## src/rtl/control_pipe.sv

```systemverilog
// control_pipe: RV32I main control decode (ID) feeding a registered ID/EX control bundle,
// with EX-stage branch/jump resolution, stall/flush handling and illegal-instruction tracking.
module control_pipe #(
    parameter int unsigned ALUCTRL_W = 4,
    parameter int unsigned CNT_W     = 8
) (
    input  logic                 clk,
    input  logic                 rst,
    input  logic [31:0]          instr,
    input  logic                 instr_valid,
    input  logic                 stall,
    input  logic                 flush,
    input  logic                 eq,
    input  logic                 lt,
    input  logic                 ltu,
    output logic                 RegWriteE,
    output logic [ALUCTRL_W-1:0] ALUctrlE,
    output logic                 ALUsrcE,
    output logic [2:0]           ImmSrcD,
    output logic [1:0]           ResultsrcE,
    output logic                 MemwriteE,
    output logic                 validE,
    output logic                 PCsrc,
    output logic                 JalrE,
    output logic                 BranchFlush,
    output logic                 illegal,
    output logic [CNT_W-1:0]     illegal_cnt
);

    typedef enum logic [3:0] {
        ALU_ADD  = 4'h0,
        ALU_SUB  = 4'h1,
        ALU_AND  = 4'h2,
        ALU_OR   = 4'h3,
        ALU_XOR  = 4'h4,
        ALU_SLT  = 4'h5,
        ALU_SLTU = 4'h6,
        ALU_SLL  = 4'h7,
        ALU_SRL  = 4'h8,
        ALU_SRA  = 4'h9,
        ALU_PASS = 4'hA
    } alu_op_e;

    typedef enum logic [2:0] {
        IMM_I = 3'b000,
        IMM_S = 3'b001,
        IMM_B = 3'b010,
        IMM_U = 3'b011,
        IMM_J = 3'b100
    } imm_e;

    typedef struct packed {
        logic       valid;
        logic       reg_write;
        logic [3:0] alu;
        logic       alu_src;
        logic [1:0] result_src;
        logic       mem_write;
        logic       branch;
        logic [2:0] funct3;
        logic       jump;
        logic       jalr;
    } ctrl_t;

    localparam logic [6:0] OP_LOAD   = 7'b0000011;
    localparam logic [6:0] OP_STORE  = 7'b0100011;
    localparam logic [6:0] OP_R      = 7'b0110011;
    localparam logic [6:0] OP_I      = 7'b0010011;
    localparam logic [6:0] OP_BRANCH = 7'b1100011;
    localparam logic [6:0] OP_JAL    = 7'b1101111;
    localparam logic [6:0] OP_JALR   = 7'b1100111;
    localparam logic [6:0] OP_LUI    = 7'b0110111;

    logic [6:0]       opcode;
    logic [2:0]       funct3;
    logic [6:0]       funct7;
    alu_op_e          arith_op;
    logic             arith_bad;
    imm_e             imm_src;
    ctrl_t            dec;
    logic             dec_bad;
    ctrl_t            ctrl_d, ctrl_q;
    logic             illegal_d, illegal_q;
    logic [CNT_W-1:0] cnt_d, cnt_q;
    logic             cond;
    logic             pc_src;
    logic             load;
    logic             unused_instr_bits;

    assign opcode            = instr[6:0];
    assign funct3            = instr[14:12];
    assign funct7            = instr[31:25];
    assign unused_instr_bits = ^{instr[24:15], instr[11:7]};

    // Shared R/I arithmetic decode; SUB only exists in R-type, shifts need an exact funct7.
    always_comb begin
        arith_op  = ALU_ADD;
        arith_bad = 1'b0;
        case (funct3)
            3'b000: arith_op = (opcode == OP_R && instr[30]) ? ALU_SUB : ALU_ADD;
            3'b001: begin
                arith_op  = ALU_SLL;
                arith_bad = (funct7 != 7'b0000000);
            end
            3'b010: arith_op = ALU_SLT;
            3'b011: arith_op = ALU_SLTU;
            3'b100: arith_op = ALU_XOR;
            3'b101: begin
                if (funct7 == 7'b0000000) begin
                    arith_op = ALU_SRL;
                end else if (funct7 == 7'b0100000) begin
                    arith_op = ALU_SRA;
                end else begin
                    arith_op  = ALU_SRL;
                    arith_bad = 1'b1;
                end
            end
            3'b110: arith_op = ALU_OR;
            default: arith_op = ALU_AND;
        endcase
    end

    always_comb begin
        dec        = '0;
        dec.valid  = 1'b1;
        dec.funct3 = funct3;
        dec_bad    = 1'b0;
        imm_src    = IMM_I;
        case (opcode)
            OP_LOAD: begin
                dec.reg_write  = 1'b1;
                dec.alu_src    = 1'b1;
                dec.result_src = 2'b01;
            end
            OP_STORE: begin
                dec.mem_write = 1'b1;
                dec.alu_src   = 1'b1;
                imm_src       = IMM_S;
            end
            OP_R: begin
                dec.reg_write = 1'b1;
                dec.alu       = arith_op;
                dec_bad       = arith_bad;
            end
            OP_I: begin
                dec.reg_write = 1'b1;
                dec.alu_src   = 1'b1;
                dec.alu       = arith_op;
                dec_bad       = arith_bad;
            end
            OP_BRANCH: begin
                dec.branch = 1'b1;
                dec.alu    = ALU_SUB;
                imm_src    = IMM_B;
            end
            OP_JAL: begin
                dec.reg_write  = 1'b1;
                dec.jump       = 1'b1;
                dec.result_src = 2'b10;
                imm_src        = IMM_J;
            end
            OP_JALR: begin
                dec.reg_write  = 1'b1;
                dec.alu_src    = 1'b1;
                dec.jump       = 1'b1;
                dec.jalr       = 1'b1;
                dec.result_src = 2'b10;
            end
            OP_LUI: begin
                dec.reg_write = 1'b1;
                dec.alu_src   = 1'b1;
                dec.alu       = ALU_PASS;
                imm_src       = IMM_U;
            end
            default: dec_bad = 1'b1;
        endcase
    end

    always_comb begin
        case (ctrl_q.funct3)
            3'b000:  cond = eq;
            3'b001:  cond = ~eq;
            3'b100:  cond = lt;
            3'b101:  cond = ~lt;
            3'b110:  cond = ltu;
            3'b111:  cond = ~ltu;
            default: cond = 1'b0;
        endcase
    end

    assign pc_src = ctrl_q.valid & (ctrl_q.jump | (ctrl_q.branch & cond));

    // A taken redirect kills the wrong-path ID instruction even while stalled.
    always_comb begin
        load      = ~(flush | pc_src) & ~stall;
        ctrl_d    = ctrl_q;
        illegal_d = illegal_q;
        cnt_d     = cnt_q;
        if (flush | pc_src) begin
            ctrl_d = '0;
        end else if (!stall) begin
            ctrl_d = (instr_valid && !dec_bad) ? dec : '0;
        end
        if (load && instr_valid && dec_bad) begin
            illegal_d = 1'b1;
            if (cnt_q != '1) begin
                cnt_d = cnt_q + CNT_W'(1);
            end
        end
    end

    always_ff @(posedge clk or posedge rst) begin
        if (rst) begin
            ctrl_q    <= '0;
            illegal_q <= 1'b0;
            cnt_q     <= '0;
        end else begin
            ctrl_q    <= ctrl_d;
            illegal_q <= illegal_d;
            cnt_q     <= cnt_d;
        end
    end

    assign RegWriteE   = ctrl_q.reg_write;
    assign ALUctrlE    = ALUCTRL_W'(ctrl_q.alu);
    assign ALUsrcE     = ctrl_q.alu_src;
    assign ImmSrcD     = imm_src;
    assign ResultsrcE  = ctrl_q.result_src;
    assign MemwriteE   = ctrl_q.mem_write;
    assign validE      = ctrl_q.valid;
    assign PCsrc       = pc_src;
    assign JalrE       = ctrl_q.jalr;
    assign BranchFlush = pc_src;
    assign illegal     = illegal_q;
    assign illegal_cnt = cnt_q;

endmodule

```

## config.mk

```make
export PLATFORM = ihp-sg13g2
export DESIGN_NAME = control_pipe
export DESIGN_NICKNAME = d
export VERILOG_FILES = /design/src/rtl/control_pipe.sv
export SDC_FILE = /design/constraint.sdc
export NUM_CORES = 1
export LEC_CHECK = 0
export BUFFER_PORTS_ARGS = -buffer_cell sg13g2_buf_2
export CELL_PAD_IN_SITES_DETAIL_PLACEMENT = 1
export CELL_PAD_IN_SITES_GLOBAL_PLACEMENT = 2
export CORE_MARGIN = 20
export CORE_UTILIZATION = 33
export CTS_CLUSTER_SIZE = 4
export DETAILED_ROUTE_END_ITERATION = 7
export GPL_ROUTABILITY_DRIVEN = 1
export PLACE_DENSITY = 0.86
export SYNTH_ARGS = -nofsm -noshare
export SYNTH_HDL_FRONTEND = slang
export SYNTH_SLANG_ARGS = --single-unit
```

## constraint.sdc

```tcl
create_clock -name clk -period 3 [get_ports clk]
set_input_delay 0.9 -clock clk [delete_from_list [all_inputs] [get_ports clk]]
set_output_delay 0.9 -clock clk [all_outputs]
set_load 0.05 [all_outputs]
```

-- After elaboration in Yosys (flattened, before gate mapping)
Index checks and enable logic that the tools add are counted.
- $add $sub $neg: 1
- bitwise operators: 10
- reductions and logical operators: 15
- muxes and demuxes: 21
- equal/unequal tests: 22
- operators by type and width (cell ; number):
    $mux 16 ; 3
    $eq 7x6->1 const B ; 4
    $pmux 4 s7 ; 1
    $eq 3x3->1 const B ; 7
    $eq 7x7->1 const B ; 3
    $pmux 3 s4 ; 1
    $pmux 4 s3 ; 1
    $reduce_or 6->1 ; 2
    $mux 1 ; 11
    $add 8x1->8 const B ; 1
    $ne 8x8->1 const B ; 1
    $eq 7x2->1 const B ; 1
    $eq 7x5->1 const B ; 1
    $logic_not 7->1 ; 1
    $reduce_bool 7->1 ; 1
    $eq 3x1->1 const B ; 2
    $eq 3x2->1 const B ; 2
    $logic_not 3->1 ; 2
    $pmux 1 s6 ; 1
    $not 1->1 ; 5
    $reduce_or 5->1 ; 1
    $logic_and 1x1->1 ; 4
    $pmux 1 s2 ; 2
    $pmux 2 s2 ; 1
    6 further kinds ; 10
- input bits: 40
- output and inout port bits: 25
- flip-flop bits (word level): 25
- logic and storage cells: 81

-- Depth between registers and ports, before layout
- word-level depth: 11
- mapped depth: 8
- gate-level depth less buffers: 6

-- Least setup slack after synthesis
Ideal clock, no wire load.
- kind: input port to output port
- start point: input port lt
- end point: output port PCsrc
- stages on the path: 6
- path buffers: 2
- required time: 2.100 ns
- slack: 0.388 ns
- data arrival time: 1.712 ns
- cell sequence: mux2_1 mux2_1 a21o_1 buf_8 inv_2 buf_1
- word-level cells in the longest chain between the ends: 5
- RTL lines (what ; line ; text):
    start: declaration ; 14 ; input logic lt,
    $not 1->1 ; 184 ; 3'b101: cond = ~lt;
    $pmux 1 s6 (*) ; 180 ; case (ctrl_q.funct3)
    $and 1x1->1 (*) ; 191 ; assign pc_src = ctrl_q.valid & (ctrl_q.jump | (ctrl_q.branch & cond));
    $or 1x1->1 (*) ; 191 ;
    $and 1x1->1 (*) ; 191 ;
    end: declaration ; 23 ; output logic PCsrc,
Every way passes the cells marked *; elsewhere a longest branch is shown, timed or not.

-- Final worst setup path
- start point: input port instr[5]
- end point: output port ImmSrcD[2]
- word-level cells in the longest chain between the ends: 2
- elaborated cells between the ends (all ways): 5
- classes of those cells: eq/ne (4); mux (1)
- RTL lines (what ; line ; text):
    start: declaration ; 9 ; input logic [31:0] instr,
    $eq 7x6->1 or $eq 7x7->1 (tied branches) ; 129 ; case (opcode)
    $pmux 3 s4 (*) ; 129 ;
    end: declaration ; 19 ; output logic [2:0] ImmSrcD,
Marked as above.

==> flow_summary.json <==
{
  "status": "finished clean",
  "tightest_slew_ns": 0.328,
  "drv_fanout": 0,
  "reg2reg_setup_slack_ns": 1.64,
  "synth_area_leaders": "dfrbpq_1 (45%), nand3_1 (5.5%), o21ai_1 (5.5%)",
  "dieArea_sq_mm": 0.0167,
  "r2r_cells": 7,
  "fin_nets": 262,
  "hold_ws_ns": 0.286,
  "cts_tree": "built",
  "reg2reg_to": "ctrl_q[3]",
  "metal4_wirelength_um": 43,
  "wl_per_cell_um": 26.7,
  "ys_types": 30,
  "antenna_cells": 0,
  "drv_cap": 0,
  "antenna_found_initial": 0,
  "syn_to_final_growth_pct": 17.3,
  "cts_root_buffer": "buf_4",
  "drc": 0,
  "cts_resized": 0,
  "fin_tns_setup_ns": 0,
  "grt_max_degree": 9,
  "post-route-util_pct": 41.9,
  "ys_seq_elements": 24,
  "numClockSinks": 24,
  "fin_skew_ns": 0.00286,
  "firstDrtPassIters": 4,
  "combPwrFrac_pct": 17.7,
  "max_freq_mhz": 386,
  "drtAntennaViolNets": 0,
  "finalHoldViolations": 0,
  "path_max_fanout": 8,
  "power_density_mw_per_mm2": 242,
  "hold_class": "flop to flop",
  "syn-num-nets": 208,
  "rsz0062_at_grt": "no",
  "hp-start": "illegal_cnt[5]",
  "ys_warn_count": 1,
  "grt_pass1_wl_um": 9030,
  "whs_endpoint": "illegal_cnt[5]",
  "fin_crit_sh_pct": 86.3,
  "hpwl_um": 4830,
  "metal2_length_um": 3070,
  "die_x_um": 129,
  "total_leakage_power_nw": 262,
  "fillCellCount": 541,
  "p_clk_share_pct": 16.7,
  "finalMaxSlewViolations": 0,
  "drive_gt1_share_pct": 27.3,
  "fin_cells": 220,
  "clock_path_buffers": 2,
  "ys_seq_area_share_pct": 44.6,
  "synth_top_flop_cell": "dfrbpq_1",
  "crit_path_end_kind": "output pin",
  "fp-row-count": 22,
  "timing.slew.headroom_pct": 86.9,
  "clk_latency_ns": 0.19,
  "setup_viol": 0,
  "dpl_worst_slack_ns": 0.420,
  "n_tap_cell": 0,
  "cts.clk_slew.worst_paths_ns": 0.04,
  "hold_buffers": 0,
  "switchingPower_mw": 0.172,
  "netSwitchingFraction_pct": 23.0,
  "post-cts-setup-buffer-count": 0,
  "ir_drop_uv": 1430,
  "p_seq_share_pct": 65.6,
  "min_path_cells": 1,
  "worst_slack_ns": 0.410,
  "place_inst": 215,
  "wl_metal3_um": 2760,
  "via_per_inst": 5.97,
  "die_y_um": 129,
  "place.gp.congestion": 0.546,
  "period_minus_slack_ns": 2.59,
  "worstPathArrival_ns": 1.69,
  "synth_area_per_cell_sq_um": 15.7,
  "coreArea_sq_mm": 0.00738,
  "syn_area_sq_mm": 0.00264,
  "worstSetupPathType": "primary input to output pin",
  "syn_inst": 168,
  "cp.required_ns": 2.10,
  "start_util_pct": 35.7,
  "critPathLaunchType": "primary input",
  "numCtsBuffers": 5,
  "synth_common_cells": "dfrbpq_1 (24), nand3_1 (16), o21ai_1 (16)",
  "ios": 65,
  "intPower_mw": 0.576,
  "port_buffers": 49,
  "reg2reg_from": "ctrl_q[3]",
  "grt_usage_pct": 4.91,
  "drt-initial-drc-count": 35,
  "yosysTopAreaCell": "dfrbpq_1",
  "vias": 1314,
  "yosys.area.top_type_share_pct": 44.6,
  "grt_pass1_vias": 1431,
  "synth.most_common_cell": "dfrbpq_1",
  "cts_max_level": 2,
  "wl_um": 5870,
  "overflow": 0
}
[through the flow]
| stage | power [mW] | instance area (sq um) |
|---|---|---|
| 2_1_floorplan | 0.579 | 2640 |
| 3_3_place_gp | 0.627 | 3020 |
| 3_5_place_dp | 0.630 | 3020 |
| 4_1_cts | 0.752 | 3090 |
| 5_1_grt | 0.773 | 3090 |
| 6_report | 0.747 | 3090 |
[registers in the layout (all words and copies together), names as in the netlist]
register and count:
JalrE 1, ResultsrcE 2, illegal_cnt 8, ALUctrlE 4, MemwriteE 1, validE 1, illegal 1, RegWriteE 1
ALUsrcE 1, ctrl_q 4
[worst max path at each step]
stage | start | endpoint | slack, ns | cells after the start
6_report | instr[5] | ImmSrcD[2] | 0.41 | 5
3_3_place_gp | instr[5] | ImmSrcD[2] | 0.40 | 5
2_1_floorplan | lt | PCsrc | 0.39 | 6
5_1_grt | instr[5] | ImmSrcD[2] | 0.36 | 5
3_5_place_dp | instr[5] | ImmSrcD[2] | 0.42 | 5
4_1_cts | instr[5] | ImmSrcD[2] | 0.41 | 5
[layout make-up]
cell class | count | area (sq um) | share of cell area, %
repair buffers | 60 | 524 | 17.0
clock buffers | 5 | 72.6 | 2.35
flip-flops and latches | 24 | 1180 | 38.0
inverters | 9 | 50.8 | 1.64
multi-input cells | 122 | 1270 | 41.0
[cell families after synthesis]
kind of cell    Yosys count  share of synthesized area, %
simple gates             78                          28.8
compound gates           32                          12.2
flops                    24                          44.6
buf+inv                  22                          7.30
xor+xnor                  9                          4.96
mux                       3                          2.06
[power groups by stage]
stage	Clock (mW)	Combinational (mW)	Sequential (mW)
floorplan	0	0.0435	0.536
global placement	0	0.132	0.495
detailed placement	0	0.134	0.496
CTS	0.127	0.134	0.491
global route	0.138	0.143	0.492
finish	0.125	0.132	0.490
[layout by cell type, fill, tap and decap left out, drive strengths merged]
master and count:
a21o 5, a21oi 5, a221oi 1, a22oi 5, and2 3, and3 3
and4 1, buf 65, dfrbpq 24, inv 9, mux2 3, nand2 13
nand2b 6, nand3 16, nand3b 2, nand4 5, nor2 8, nor2b 4
nor3 3, nor4 10, o21ai 16, or2 4, xnor2 2, xor2 7
[critical path: stages]
cell	delay (ns)
buf_2	0.10
nand2b_1	0.15
nor3_1	0.25
and2_1	0.15
buf_2	0.14
[metal layers]
| layer | track usage, % | vias up | part of all wire (%) |
|---|---|---|---|
| Metal5 | 0 | - | 0 |
| Metal4 | 0 | 0 | 0.73 |
| Metal1 | - | 712 | - |
| Metal2 | 11.9 | 590 | 52 |
| Metal3 | 8.19 | 12 | 47 |
No activity file was read; power rests on OpenSTA's default activity.
